--- src/rtl/mem_arbiter_rr.sv ---
// Shared single-port RAM arbiter: client 0 owns every PRIO_PERIOD-th slot, clients 1..N-1
// round-robin over the rest; read returns are broadcast and tagged by a one-hot valid.
module mem_arbiter_rr #(
  parameter int unsigned NUM_CLIENTS = 4,
  parameter int unsigned ADDR_W      = 17,
  parameter int unsigned DATA_W      = 32,
  parameter int unsigned WBEN_W      = 4,
  parameter int unsigned PRIO_PERIOD = 2,
  parameter int unsigned RD_LATENCY  = 2
) (
  input  logic                          clk,
  input  logic                          rst_,
  input  logic [NUM_CLIENTS*ADDR_W-1:0] req_addr,
  input  logic [NUM_CLIENTS*DATA_W-1:0] req_wrdata,
  input  logic [NUM_CLIENTS*WBEN_W-1:0] req_op,
  input  logic [NUM_CLIENTS-1:0]        req_rts,
  output logic [NUM_CLIENTS-1:0]        req_rtr,
  output logic [WBEN_W-1:0]             mem_wben,
  output logic [ADDR_W-1:0]             mem_addr,
  output logic [DATA_W-1:0]             mem_data_out,
  input  logic [DATA_W-1:0]             mem_data_in,
  output logic [DATA_W-1:0]             rd_data,
  output logic [NUM_CLIENTS-1:0]        rd_valid
);

  localparam int unsigned SLOT_W = (PRIO_PERIOD > 1) ? $clog2(PRIO_PERIOD) : 1;
  localparam int unsigned PTR_W  = (NUM_CLIENTS > 1) ? $clog2(NUM_CLIENTS) : 1;
  localparam int unsigned CW     = PTR_W + 1;
  localparam int unsigned DEPTH  = RD_LATENCY + 1;

  logic [NUM_CLIENTS-1:0] grant_q, grant_d;
  logic [SLOT_W-1:0]      slot_cnt_q, slot_cnt_d;
  logic [PTR_W-1:0]       rr_ptr_q, rr_ptr_d;
  logic [WBEN_W-1:0]      mem_wben_q, mem_wben_d;
  logic [ADDR_W-1:0]      mem_addr_q, mem_addr_d;
  logic [DATA_W-1:0]      mem_data_out_q, mem_data_out_d;
  logic [NUM_CLIENTS-1:0] pipe_q [DEPTH];
  logic [NUM_CLIENTS-1:0] pipe_d [DEPTH];
  logic [NUM_CLIENTS-1:0] xfc_c;
  logic [CW-1:0]          cand;
  logic                   found;

  assign xfc_c = req_rts & grant_q;

  // Next grant: client 0 slot, then round-robin from rr_ptr, then idle-slot reuse by client 0
  always_comb begin
    grant_d    = '0;
    rr_ptr_d   = rr_ptr_q;
    found      = 1'b0;
    cand       = '0;
    slot_cnt_d = (slot_cnt_q == SLOT_W'(PRIO_PERIOD - 1)) ? '0 : slot_cnt_q + SLOT_W'(1);
    if (slot_cnt_q == '0 && req_rts[0]) begin
      grant_d[0] = 1'b1;
    end else begin
      for (int k = 0; k < NUM_CLIENTS - 1; k++) begin
        cand = {1'b0, rr_ptr_q} + CW'(k);
        if (cand > CW'(NUM_CLIENTS - 1)) cand = cand - CW'(NUM_CLIENTS - 1);
        for (int j = 1; j < NUM_CLIENTS; j++) begin
          if (!found && req_rts[j] && cand == CW'(j)) begin
            found      = 1'b1;
            grant_d[j] = 1'b1;
            rr_ptr_d   = (j == NUM_CLIENTS - 1) ? PTR_W'(1) : PTR_W'(j + 1);
          end
        end
      end
      if (!found && req_rts[0]) grant_d[0] = 1'b1;
    end
  end

  // Capture the transferring client's payload; full writes carry no return tag
  always_comb begin
    mem_wben_d     = mem_wben_q;
    mem_addr_d     = mem_addr_q;
    mem_data_out_d = mem_data_out_q;
    pipe_d[0]      = '0;
    for (int i = 0; i < NUM_CLIENTS; i++) begin
      if (xfc_c[i]) begin
        mem_wben_d     = req_op[i*WBEN_W +: WBEN_W];
        mem_addr_d     = req_addr[i*ADDR_W +: ADDR_W];
        mem_data_out_d = req_wrdata[i*DATA_W +: DATA_W];
        if (req_op[i*WBEN_W +: WBEN_W] != '1) pipe_d[0][i] = 1'b1;
      end
    end
    for (int s = 1; s < DEPTH; s++) pipe_d[s] = pipe_q[s-1];
  end

  always_ff @(posedge clk or negedge rst_) begin
    if (!rst_) begin
      grant_q        <= '0;
      slot_cnt_q     <= '0;
      rr_ptr_q       <= PTR_W'(1);
      mem_wben_q     <= '0;
      mem_addr_q     <= '0;
      mem_data_out_q <= '0;
      for (int s = 0; s < DEPTH; s++) pipe_q[s] <= '0;
    end else begin
      grant_q        <= grant_d;
      slot_cnt_q     <= slot_cnt_d;
      rr_ptr_q       <= rr_ptr_d;
      mem_wben_q     <= mem_wben_d;
      mem_addr_q     <= mem_addr_d;
      mem_data_out_q <= mem_data_out_d;
      for (int s = 0; s < DEPTH; s++) pipe_q[s] <= pipe_d[s];
    end
  end

  assign req_rtr      = grant_q;
  assign mem_wben     = mem_wben_q;
  assign mem_addr     = mem_addr_q;
  assign mem_data_out = mem_data_out_q;
  assign rd_valid     = pipe_q[DEPTH-1];
  assign rd_data      = mem_data_in;

endmodule

--- config.mk ---
export PLATFORM = asap7
export DESIGN_NAME = mem_arbiter_rr
export DESIGN_NICKNAME = d
export VERILOG_FILES = /design/src/rtl/mem_arbiter_rr.sv
export SDC_FILE = /design/constraint.sdc
export NUM_CORES = 1
export LEC_CHECK = 0
export BUFFER_PORTS_ARGS = -buffer_cell BUFx4_ASAP7_75t_R
export CAP_MARGIN = 20
export CORE_MARGIN = 2
export CORE_UTILIZATION = 41
export CORNER = BC
export CTS_CLUSTER_SIZE = 20
export DETAILED_ROUTE_END_ITERATION = 8
export GPL_TIMING_DRIVEN = 0
export PLACE_DENSITY = 0.79
export SLEW_MARGIN = 40
export SYNTH_ARGS = -nofsm -noshare
export SYNTH_HDL_FRONTEND = slang
export SYNTH_SLANG_ARGS = --single-unit
--- constraint.sdc ---
# times in ps, capacitances in fF
create_clock -name clk -period 160 [get_ports clk]
set_input_delay 40 -clock clk [delete_from_list [all_inputs] [get_ports clk]]
set_output_delay 40 -clock clk [all_outputs]
set_load 5 [all_outputs]
Word level (Yosys, flattened, before mapping)
Index checks and enable logic that the tools add are counted.
- add/sub/neg operators: 6
- bitwise logic cells: 3
- equality and inequality tests: 13
- reductions and logical operators: 31
- $lt $le $gt $ge: 3
- multiplexer cells: 65
- operator list (operator ; number):
    32-bit two-way mux ; 4
    17-bit two-way mux ; 4
    1-bit two-way mux ; 37
    3-bit two-way mux ; 7
    1-bit logical AND ; 19
    3-bit by 2-bit equality test with 1-bit output, second input constant ; 6
    2-bit two-way mux ; 9
    4-bit two-way mux ; 4
    4-bit != test, second input constant ; 4
    3-bit by 1-bit equality test with 1-bit output, second input constant ; 3
    1-bit zero test ; 9
    9-bit nonzero test ; 1
    3-bit by 2-bit > comparator with 1-bit output, second input constant ; 2
    3-bit by 2-bit subtractor with 3-bit output, second input constant ; 2
    4-bit bitwise AND ; 1
    4-bit nonzero test ; 1
    2-bit by 1-bit adder with 3-bit output, second input constant ; 1
    2-bit by 2-bit adder with 3-bit output, second input constant ; 1
    2-bit by 2-bit subtractor with 3-bit output, second input constant ; 1
    2-bit > comparator, second input constant ; 1
    1-bit inverter ; 2
    2-bit AND reduction ; 1
    1-bit adder, second input constant ; 1
- output and inout bits: 93
- flip-flop bits (word level): 72
- input port bits: 250
- word-level logic and storage cells: 130

Depth between registers and ports, before layout
Gate-level depths: netlist of run 1.
- word-level depth: 51
- gate-level depth with buffers: 7
- gate-level depth less buffers: 4

Worst setup path before layout of run 1
No wires, ideal clock.
- kind: reg-to-reg
- start: reg grant_q[2], in the netlist req_rtr[2]
- end: reg mem_addr_q[10], in the netlist mem_addr[10]
- data required time: 144.5 ps
- cell stages (with the launch flop): 5
- arrival: 168.3 ps
- library setup time: 15.5 ps
- clock period less this slack: 183.8 ps
- setup slack: -23.8 ps
- path buffers: 1
- cells stage by stage: DFFASRHQNx1 > INVx1 > AOI221x1 > BUFx6f > AOI221x1
- word-level cells in the longest chain between the ends: 3
- elaborated cells on any way between the ends: 4
- those cells by class: mux: 2; bitwise: 1; reduce/logical: 1
- ends and longest elaborated chain (element ; line ; source):
    from (decl) ; 31 ; logic [NUM_CLIENTS-1:0] grant_q, grant_d;
    from (signal assigned) ; 97 ; grant_q <= grant_d;
    4-bit bitwise AND * ; 43 ; assign xfc_c = req_rts & grant_q;
    17-bit two-way mux (2 in a row) ; 77 ; if (xfc_c[i]) begin
    to (signal assigned) ; 101 ; mem_addr_q <= mem_addr_d;
    to (decl) ; 35 ; logic [ADDR_W-1:0] mem_addr_q, mem_addr_d;
Every way passes the cells marked *; elsewhere a longest branch is shown, timed or not.
A chain may end at the register's enable or synchronous reset.

Worst setup path in the final report of run 1
- start: reg grant_q[1], in the netlist req_rtr[1]
- end: reg mem_data_out_q[18], in the netlist mem_data_out[18]
- word-level cells in the longest chain between the ends: 4
- elaborated cells on any way between the ends: 5
- those cells by class: mux: 3; bitwise: 1; reduce/logical: 1
- ends and longest elaborated chain (element ; line ; source):
    4-bit bitwise AND * ; 43 ;
    32-bit two-way mux (3 in a row) ; 77 ;
    to (signal assigned) ; 102 ; mem_data_out_q <= mem_data_out_d;
    to (decl) ; 36 ; logic [DATA_W-1:0] mem_data_out_q, mem_data_out_d;
Marks and branches as above.

==> results of run 1 <==
==> kinds of logic (layout without fill, tap and decap cells) <==
kind of cell,count (synthesis),in the layout,synth area share (%)
simple gates,70,70,9.003
flops,72,72,39.38
compound gates,173,173,38.22
buf+inv,149,546,13.34
other cells,1,72,0.06310
==> metal layers <==
metal,vias up,wire (µm)
M4,218,377
M7,-,0
M5,0,310
M2,3627,867
M1,2504,-
M3,641,1156
M6,0,0
==> per-stage QoR <==
stage               hold slack, ps  std cells  setup TNS, ps  util (%)
floorplan                    14.21        536          -1129         -
global placement             31.12        938          -2056     65.10
detailed placement           31.05        938          -2135     65.10
CTS                          8.544       1014         -293.9     72.17
global route                 4.743       1027         -925.3     73.11
finish                       6.817       1027         -442.9     73.11
==> cells in the final DEF (no fill, tap or decap), drive strengths merged <==
cell,synthesis,final
AOI21,5,5
OR2,1,1
NOR2,2,2
BUF,75,471
NAND2,4,4
AOI221,54,54
DFFASRHQN,72,72
AO211,1,1
OAI22,53,53
AO21,3,3
INV,74,75
AND4,4,4
TIEHI,1,72
AO22,1,1
OA21,1,1
AND3,4,4
AND2,2,2
OAI21,54,54
OR3,53,53
OA211,1,1
==> layout make-up <==
| type | count | area [µm²] | area share (%) |
|---|---|---|---|
| repair buffers | 383 | 40.78 | 34.06 |
| multi-input cells | 243 | 32.75 | 27.35 |
| flip-flops and latches | 72 | 27.29 | 22.79 |
| plain buffers | 73 | 7.684 | 6.417 |
| inverters | 74 | 3.353 | 2.800 |
| tie cells | 72 | 3.149 | 2.630 |
| well taps | 94 | 2.741 | 2.289 |
| clock buffers | 15 | 1.925 | 1.607 |
| clock inverters | 1 | 0.07290 | 0.06088 |
==> registers in the layout, summed over array words and instances, names as in the netlist <==
name,cells
mem_addr,17
mem_data_out,32
mem_wben,4
pipe_d,8
rd_valid,4
req_rtr,4
rr_ptr_q,2
slot_cnt_q,1
==> report_power, final <==
group	switching [mW]	leakage, nW	internal [mW]
clock network	0.242	1.61	0.298
registers	0.0878	8.61	0.791
logic	0.756	56.8	0.903
total	1.09	67.0	1.99
==> path summary, 6_finish.rpt <==
check	startpoint	end	slack (ps)	cells past startpoint
min	rst_	mem_addr[14]$_DFFE_PN0P_	7	1
max in group asynchronous	rst_	rr_ptr_q[0]$_DFFE_PN1P_	78	1
max	req_rtr[1]$_DFF_PN0_	mem_data_out[18]$_DFFE_PN0P_	-11	7
max reg2reg	req_rtr[1]$_DFF_PN0_	mem_data_out[18]$_DFFE_PN0P_	-11	7
min reg2reg	pipe_d[2]$_DFF_PN0_	rd_valid[2]$_DFF_PN0_	30	1
min in group clk	req_rts[0]	req_rtr[0]$_DFF_PN0_	9	2
==> worst max-delay path: stages (launching register included) <==
cell and delay, ps:
DFFASRHQNx1 43, BUFx6f 17, INVx6 6, AO22x2 17, AOI221x1 15, BUFx3 23, BUFx6f 18, AOI221x1 14
==> repair_timing <==
| item | in CTS | in global routing |
|---|---|---|
| pin swaps | 39 | 7 |
| endpoints found under the hold margin | 0 | 0 |
| gates resized for setup | 163 | 16 |
| setup buffers | 59 | 13 |
| endpoints found under the setup margin | 111 | 113 |
| cloned | 3 | 0 |
==> flow_summary.yaml, run 1 <==
die:
  core-area_um2: 163.8
  die_ht_um: 17.00
  design.die.area_um2: 289.1
  placementRows: 47
  start_util_pct: 42.32
  floorplan.io_pins: 343
  die-width_um: 17.00
pwr:
  p_per_area_nw_per_um2: 25710
  design_power_total_mw: 3.078
  leakagePower_nw: 67.02
  irDropWorstVdd_uv: 7345
clock_tree:
  clock_latency_ps: 48
  cts-buffers-inserted: 9
  cts_hold_buf: 0
  clock_sink_count: 72
  buffer_levels_on_the_longest_clock_path: 2
  worst_setup_hold_path_clk_slew_ps: 17
  tritoncts: "built"
  cts_root_buffer: "BUFx4"
  htree_levels: 3
outcome:
  status: "complete, but fails checks"
  violated_checks: "negative setup slack"
run:
  max-cap-violations: 0
worst_setup_path:
  crit_required_ps: 194
  critPathLaunchType: "flop"
  crit_type: "flop to flop"
  cp-end-kind: "flop"
  timing.critical_path.arrival_ps: 204
  crit_path_max_fanout: 10
timing:
  report.final.hold_viol_count: 0
  post-route-worst-setup-slack_ps: -10.76
  fin_crit_period_ps: 170.8
  setup_repair_after_global_routing_missed_its_margin: "true"
  final-max-slew-violation-count: 0
  setup_viol: 70
  worst_slew_pin_slew_ps: 167.6
  maxSlewHeadroom_pct: 47.62
  fin_crit_sh_pct: 106.7
  fin_worst_skew_ps: 2.907
  max_freq_mhz: 5856
drt:
  detail-route-antenna-nets: 0
  drtPass1Iterations: 4
  detailedRoute.firstIterationViolations: 158
  detail_route.vias_per_cell: 6.806
  drc: 0
  vias: 6990
  average_routed_wire_per_standard_cell_um: 2.640
  routed_wire_length_um: 2711
cells_and_area:
  area.growth.synth_to_final_pct: 72.76
  nNetsFinal: 1178
  final_layout_size_suffix_gt1_share_pct: 51.98
  post-route-cell-area_um2: 119.7
  antenna_cells_inserted: 0
  nFillCells: 835
yosys:
  synth_largest_area_cell: "DFFASRHQNx1"
  synth_area_leaders: "DFFASRHQNx1 (39%), AOI221x1 (16%), OAI22x1 (11%), OAI21x1 (9.1%), BUFx2 (7.0%)"
  netlist_instances: 465
  synthDominantCellAreaShare_pct: 39.38
  post_synth_instance_area_um2: 69.31
  synthesis.yosys.warnings: 1
  synth_common_cells: "DFFASRHQNx1 (72), INVx1 (72), BUFx2 (67), AOI221x1 (54), OAI21x1 (54)"
  synth_async_sr_flop_share_pct: 100.0
  register_bit_count_reported_by_yosys: 72
  avgSynthCellArea_um2: 0.1491
  yosysUniqueCellTypes: 25
  synth-main-ff-cell: "DFFASRHQNx1"
  synth.yosys.seq_area_share_pct: 39.38
placed_design:
  post_detailed_placement_half_perimeter_wirelength_um: 2168
  place.gp.congestion: 0.5686
  place_area_um2: 106.6
  place_ws_ps: -42.62
  count_of_buffers_inserted_at_the_top_level_ports: 308
grt:
  globalRouteOverflowTotal: 0
  grt_util_all_layers_pct: 11.01
  grt_pass1_wl_um: 3932
  groute.layer.m2.usage_pct: 21.94
  globalRoutem3Util_pct: 20.12
  grt_use_m4_pct: 5.569
  top_usage_layer: "M2"
  first_global_vias: 6687
  grt_start_max_net_pins: 73
worst_hold_path:
  min-delay-path-class: "input port to async pin"
(Power assumes the default switching activity.)
==> inputs of run 2 (changes only) <==
Settings changed: ABC_AREA set to 1, CORE_UTILIZATION 41 to 44, PLACE_DENSITY 0.79 to 0.8, SLEW_MARGIN 40 to 20.
==> run 2 against run 1 <==
Effect of this change: the flow still finishes with violations (negative setup slack); maximum frequency fell by 5.7%; wire length rose by 14%; total power rose by 87%; cell area rose by 20%; global-route usage barely moved; worst hold slack got worse by 1.3 ps; critical endpoint is now mem_data_out[15]$_DFFE_PN0P_.
==> flow_summary.yaml, run 2 <==
die:
  die-width_um: 18.04
  core-area_um2: 192.6
  die_ht_um: 18.04
  floorplan.io_pins: 343
  start_util_pct: 45.05
  placementRows: 51
  design.die.area_um2: 325.5
worst_setup_path:
  r2r-start: "req_rtr[2]$_DFF_PN0_"
  crit_required_ps: 195
  setup.worst_path.end: "mem_data_out[15]$_DFFE_PN0P_"
  crit_type: "flop to flop"
  crit-reg2reg-capture: "mem_data_out[15]$_DFFE_PN0P_"
  r2r_setup_slack_ps: -21
  cp-end-kind: "flop"
  critPathLaunchType: "flop"
  timing.critical_path.arrival_ps: 216
  crit_path_max_fanout: 10
  critPathLaunch: "req_rtr[2]$_DFF_PN0_"
  worstRegToRegCells: 8
pwr:
  sequentialPowerShare_pct: 20.7
  combinationalPowerShare_pct: 70.7
  p_per_area_nw_per_um2: 40100
  leakagePower_nw: 88.87
  p_switching_mw: 2.396
  power.internal_mw: 3.372
  power_switching_share_pct: 41.55
  pwr-share-clk_pct: 8.6
  irDropWorstVdd_uv: 13030
timing:
  worst_slew_pin_slew_ps: 165.9
  setup_repair_after_global_routing_missed_its_margin: "true"
  fin_crit_period_ps: 181.1
  max_freq_mhz: 5522
  maxSlewHeadroom_pct: 48.17
  fin_crit_sh_pct: 113.2
  fin_hold_ws_ps: 5.545
  fin_setup_tns_ps: -896.8
  report.final.hold_viol_count: 0
  final-max-slew-violation-count: 0
  setup_viol: 61
  fin_worst_skew_ps: 3.942
  post-route-worst-setup-slack_ps: -21.09
yosys:
  netlist_instances: 756
  synth.yosys.seq_area_share_pct: 31.46
  synth_area_leaders: "DFFASRHQNx1 (31%), AOI21x1 (16%), NAND2x1 (11%), OAI21x1 (7.3%), INVx1 (6.6%)"
  avgSynthCellArea_um2: 0.1148
  synth.most_common_cell: "INVx1"
  synthDominantCellAreaShare_pct: 31.46
  synth_common_cells: "INVx1 (130), AOI21x1 (117), NAND2x1 (114), BUFx2 (74), DFFASRHQNx1 (72)"
  yosysUniqueCellTypes: 26
  synth_async_sr_flop_share_pct: 100.0
  synth-main-ff-cell: "DFFASRHQNx1"
  synthesis.yosys.warnings: 1
  synth_largest_area_cell: "DFFASRHQNx1"
  post_synth_instance_area_um2: 86.77
  register_bit_count_reported_by_yosys: 72
worst_hold_path:
  min-delay-path-class: "input port to flop"
clock_tree:
  buffer_levels_on_the_longest_clock_path: 2
  clock_sink_count: 72
  clock_latency_ps: 49
  htree_levels: 3
  worst_setup_hold_path_clk_slew_ps: 21
  cts_root_buffer: "BUFx4"
  tritoncts: "built"
  cts-buffers-inserted: 9
cells_and_area:
  antenna_cells_inserted: 0
  final_layout_size_suffix_gt1_share_pct: 51.82
  area.growth.synth_to_final_pct: 65.79
  nNetsFinal: 1509
  largest_register_ffs: 32
  layoutNonFillerInstCount: 1366
  finish.utilization_pct: 74.69
  final_cell_mix: "BUFx4 (257), AOI21x1 (117), NAND2x1 (113), BUFx3 (109), INVx1 (91)"
  most_common_cell_after_layout_fill_and_taps_aside: "BUFx4"
drt:
  average_routed_wire_per_standard_cell_um: 2.261
  detail-route-antenna-nets: 0
  detail_route.vias_per_cell: 6.212
  vias: 8486
  detailedRoute.firstIterationViolations: 118
  routed_wire_length_um: 3089
  drc: 0
  drtPass1Iterations: 4
placed_design:
  post_detailed_placement_half_perimeter_wirelength_um: 2409
  place_ws_ps: -58.73
  place.gp.congestion: 0.5744
  dp.cells: 1238
  count_of_buffers_inserted_at_the_top_level_ports: 309
outcome:
  status: "complete, but fails checks"
  violated_checks: "negative setup slack"
grt:
  grt_util_all_layers_pct: 10.99
  first_global_vias: 7868
  grt_start_max_net_pins: 73
  globalRouteOverflowTotal: 0
  grt_pass1_wl_um: 4452
run:
  max-cap-violations: 0
-- run 2: cells by family after synthesis --
family,Yosys count,synth area share (%)
DFF,72,31.46
AOI/OAI and AO/OA,229,29.94
other,1,0.05041
buffers and inverters,214,13.98
and+or+nand+nor,240,24.57
-- run 2: metrics by stage --
| stage | area [µm²] | power, mW |
|---|---|---|
| 2_1_floorplan | 92.09 | 3.287 |
| 4_1_cts | 139.2 | 5.454 |
| 3_3_place_gp | 126.6 | 4.192 |
| 3_5_place_dp | 126.6 | 4.211 |
| 5_1_grt | 143.8 | 5.946 |
| 6_report | 143.8 | 5.768 |
-- run 2: final cells by class --
cell class	count	area [µm²]
timing repair inverter	1	0.08748
clock inverter	6	0.8019
multi-input combinational	469	49.11
fill	1047	48.74
sequential	72	27.29
buffer	81	8.456
tie	72	3.149
inverter	133	6.576
clock buffer	10	1.152
timing repair buffer	420	44.25
tap	102	2.974
-- run 2: worst min-delay path by stage --
stage,start,end,slack [ps],cells past startpoint
detailed placement,slot_cnt_q$_DFF_PN0_,slot_cnt_q$_DFF_PN0_,30,0
global route,req_op[2],pipe_d[4]$_DFF_PN0_,3,2
finish,req_op[2],pipe_d[4]$_DFF_PN0_,6,2
floorplan,rst_,rr_ptr_q[0]$_DFFE_PN1P_,14,0
CTS,req_op[2],pipe_d[4]$_DFF_PN0_,4,2
global placement,slot_cnt_q$_DFF_PN0_,slot_cnt_q$_DFF_PN0_,30,0
-- run 2: worst max-delay path, stage by stage (launching register included) --
cell	delay (ps)
DFFASRHQNx1	48
BUFx3	19
NOR2x2	9
NOR2x2	9
NAND2x2	18
BUFx6f	21
BUFx12f	17
NOR2x1	11
AOI21x1	9
-- run 2: routing by layer --
metal	GRT usage (%)	up-vias	routed length (µm)
M7	0	-	0
M6	0	0	0
M5	8.262	2	392
M4	5.626	253	431
M3	19.21	695	1304
M2	21.78	4255	960
M1	-	3281	-
-- run 2: timing repair --
action	in CTS	in global routing
hold buffers	3	0
pin swaps	9	3
gates resized for setup	188	42
endpoints found under the setup margin	119	119
setup buffers	69	34
gates cloned	4	2
endpoints found under the hold margin	3	0
-- run 2: power by group through the flow --
stage / registers [mW] / clock network, mW / logic (mW)
finish: 1.19 / 0.498 / 4.08
global placement: 1.17 / 0 / 3.02
detailed placement: 1.18 / 0 / 3.03
global route: 1.21 / 0.525 / 4.21
CTS: 1.19 / 0.503 / 3.76
floorplan: 1.17 / 0 / 2.12
==> inputs of run 3 (changes only) <==
Settings changed: CORE_MARGIN 2 to unset.
==> run 3 against run 2 <==
Effect of this change: combinational power shrank 3%; total power shrank 1.9%; the run still ends with negative setup slack unresolved; critical path depth is the same; cell area shrank 1.3%; count of clock-buffer cells in the layout grew 1; clock skew shrank 0.92 ps.
==> flow_summary.yaml, run 3 (same netlist as run 2, synthesis figures left out) <==
worst_setup_path:
  critical_path.slowest_cell: "DFFASRHQNx1"
  critPathLaunch: "req_rtr[3]$_DFF_PN0_"
  r2r-start: "req_rtr[3]$_DFF_PN0_"
  crit_path_max_fanout: 7
  crit_required_ps: 194
  r2r_setup_slack_ps: -20
  crit_type: "flop to flop"
  cp-end-kind: "flop"
  timing.critical_path.arrival_ps: 214
  worstRegToRegCells: 8
  critPathLaunchType: "flop"
  setup.worst_path.end: "mem_data_out[2]$_DFFE_PN0P_"
  critical_path.cell_chain: "INVx2 -> NAND2x2 -> OA21x2 -> NAND2x2 -> BUFx3 -> BUFx3 -> OA21x2 -> AOI21x1"
  crit_path_max_incr_delay_ps: 44
  crit-reg2reg-capture: "mem_data_out[2]$_DFFE_PN0P_"
cells_and_area:
  ff_latch_area_um2: 27.29
  most_common_cell_after_layout_fill_and_taps_aside: "BUFx4"
  nNetsFinal: 1484
  area.growth.synth_to_final_pct: 63.60
  post-route-cell-area_um2: 142.0
  final_cell_mix: "BUFx4 (258), AOI21x1 (117), NAND2x1 (112), BUFx3 (90), INVx1 (80)"
  layoutNonFillerInstCount: 1340
  area_taken_by_multi_input_logic_gates_um2: 49.22
  final_layout_size_suffix_gt1_share_pct: 51.86
  nFillCells: 1052
  antenna_cells_inserted: 0
  largest_register_ffs: 32
timing:
  maxSlewHeadroom_pct: 46.44
  worst_slew_pin_slew_ps: 171.4
  max_freq_mhz: 5571
  fin_worst_skew_ps: 3.019
  setup_viol: 60
  fin_crit_sh_pct: 112.2
  post-route-worst-setup-slack_ps: -19.52
  fin_setup_tns_ps: -820.2
  fin_hold_ws_ps: 5.383
  report.final.hold_viol_count: 0
  fin_crit_period_ps: 179.5
  setup_repair_after_global_routing_missed_its_margin: "true"
  final-max-slew-violation-count: 0
pwr:
  p_per_area_nw_per_um2: 39840
  combinationalPowerShare_pct: 70.1
  pwr-share-clk_pct: 8.5
  sequentialPowerShare_pct: 21.4
  irDropWorstVdd_uv: 12040
  power.internal_mw: 3.305
  design_power_total_mw: 5.656
  p_switching_mw: 2.350
  power_switching_share_pct: 41.56
  leakagePower_nw: 87.69
drt:
  routed_wire_length_um: 2732
  detail_route.vias_per_cell: 6.243
  drc: 0
  detail-route-antenna-nets: 0
  drtPass1Iterations: 4
  detailedRoute.firstIterationViolations: 108
  vias: 8365
  average_routed_wire_per_standard_cell_um: 2.039
placed_design:
  count_of_buffers_inserted_at_the_top_level_ports: 309
  post_detailed_placement_half_perimeter_wirelength_um: 2087
  place_area_um2: 126.6
  place.gp.congestion: 0.5775
  dp.cells: 1238
die:
  core-area_um2: 192.6
  placementRows: 51
  design.die.area_um2: 257.3
  die_ht_um: 16.04
  die-width_um: 16.04
  floorplan.io_pins: 343
  start_util_pct: 45.05
clock_tree:
  clock_latency_ps: 48
  cts-buffers-inserted: 9
  buffer_levels_on_the_longest_clock_path: 2
  worst_setup_hold_path_clk_slew_ps: 19
  htree_levels: 3
  cts_root_buffer: "BUFx4"
  tritoncts: "built"
  clock_sink_count: 72
worst_hold_path:
  min-delay-path-class: "input port to flop"
grt:
  grt_pass1_wl_um: 4130
  grt_start_max_net_pins: 73
  groute.layer.m2.usage_pct: 27.06
  globalRoutem3Util_pct: 23.14
  globalRouteOverflowTotal: 0
  first_global_vias: 8129
  grt_use_m4_pct: 4.416
  top_usage_layer: "M2"
  grt_util_all_layers_pct: 12.62
outcome:
  violated_checks: "negative setup slack"
  status: "complete, but fails checks"
run:
  max-cap-violations: 0
-- run 3: layout make-up --
cell class / instances / share of cell area [%]
clock inverters: 4 / 0.2362
tie cells: 72 / 2.219
multi-input cells: 469 / 34.68
clock buffers: 11 / 0.9347
plain buffers: 79 / 5.752
well taps: 102 / 2.095
repair buffers: 398 / 30.12
inverters: 133 / 4.745
flip-flops and latches: 72 / 19.23
-- run 3: power groups by stage --
stage	registers, mW	logic [mW]	clock network, mW
2_1_floorplan	1.17	2.12	0
3_5_place_dp	1.18	3.02	0
5_1_grt	1.22	4.09	0.505
4_1_cts	1.20	3.58	0.486
3_3_place_gp	1.17	3.00	0
6_report	1.21	3.96	0.483
-- run 3: repair_timing --
| action | in CTS | in global routing |
|---|---|---|
| setup buffers | 53 | 27 |
| hold buffers | 3 | 0 |
| pin swaps | 7 | 6 |
| hold endpoints to repair | 3 | 0 |
| setup endpoints to repair | 118 | 120 |
| gates resized for setup | 177 | 64 |
| cloned | 6 | 0 |
-- run 3: worst min-delay path by stage --
| stage | startpoint | endpoint | slack, ps | depth (start not counted) |
|---|---|---|---|---|
| 2_1_floorplan | rst_ | rr_ptr_q[0]$_DFFE_PN1P_ | 14 | 0 |
| 3_3_place_gp | slot_cnt_q$_DFF_PN0_ | slot_cnt_q$_DFF_PN0_ | 29 | 0 |
| 3_5_place_dp | slot_cnt_q$_DFF_PN0_ | slot_cnt_q$_DFF_PN0_ | 30 | 0 |
| 4_1_cts | req_op[2] | pipe_d[4]$_DFF_PN0_ | 5 | 2 |
| 5_1_grt | req_op[2] | pipe_d[4]$_DFF_PN0_ | 4 | 2 |
| 6_report | req_op[2] | pipe_d[4]$_DFF_PN0_ | 5 | 2 |
-- run 3: worst max-delay path: cells and delay by family (launching register included) --
| kind | cells | cell delay, ps |
|---|---|---|
| buf+inv | 3 | 51 |
| simple gates | 2 | 25 |
| compound gates | 3 | 43 |
| flops | 1 | 44 |
-- run 3: per-stage QoR --
step                worst slack, ps  util [%]
floorplan                    -16.74         -
global placement             -58.90     65.74
detailed placement           -62.35     65.74
finish                       -19.52     73.71
global route                 -25.44     73.71
CTS                          -19.52     71.52
-- run 3: per-layer routing --
| layer | part of all wire [%] | wire length [µm] | up-vias |
|---|---|---|---|
| M3 | 45 | 1227 | 648 |
| M5 | 10 | 276 | 0 |
| M7 | 0 | 0 | - |
| M4 | 11 | 303 | 227 |
| M1 | - | - | 3230 |
| M6 | 0 | 0 | 0 |
| M2 | 34 | 924 | 4260 |
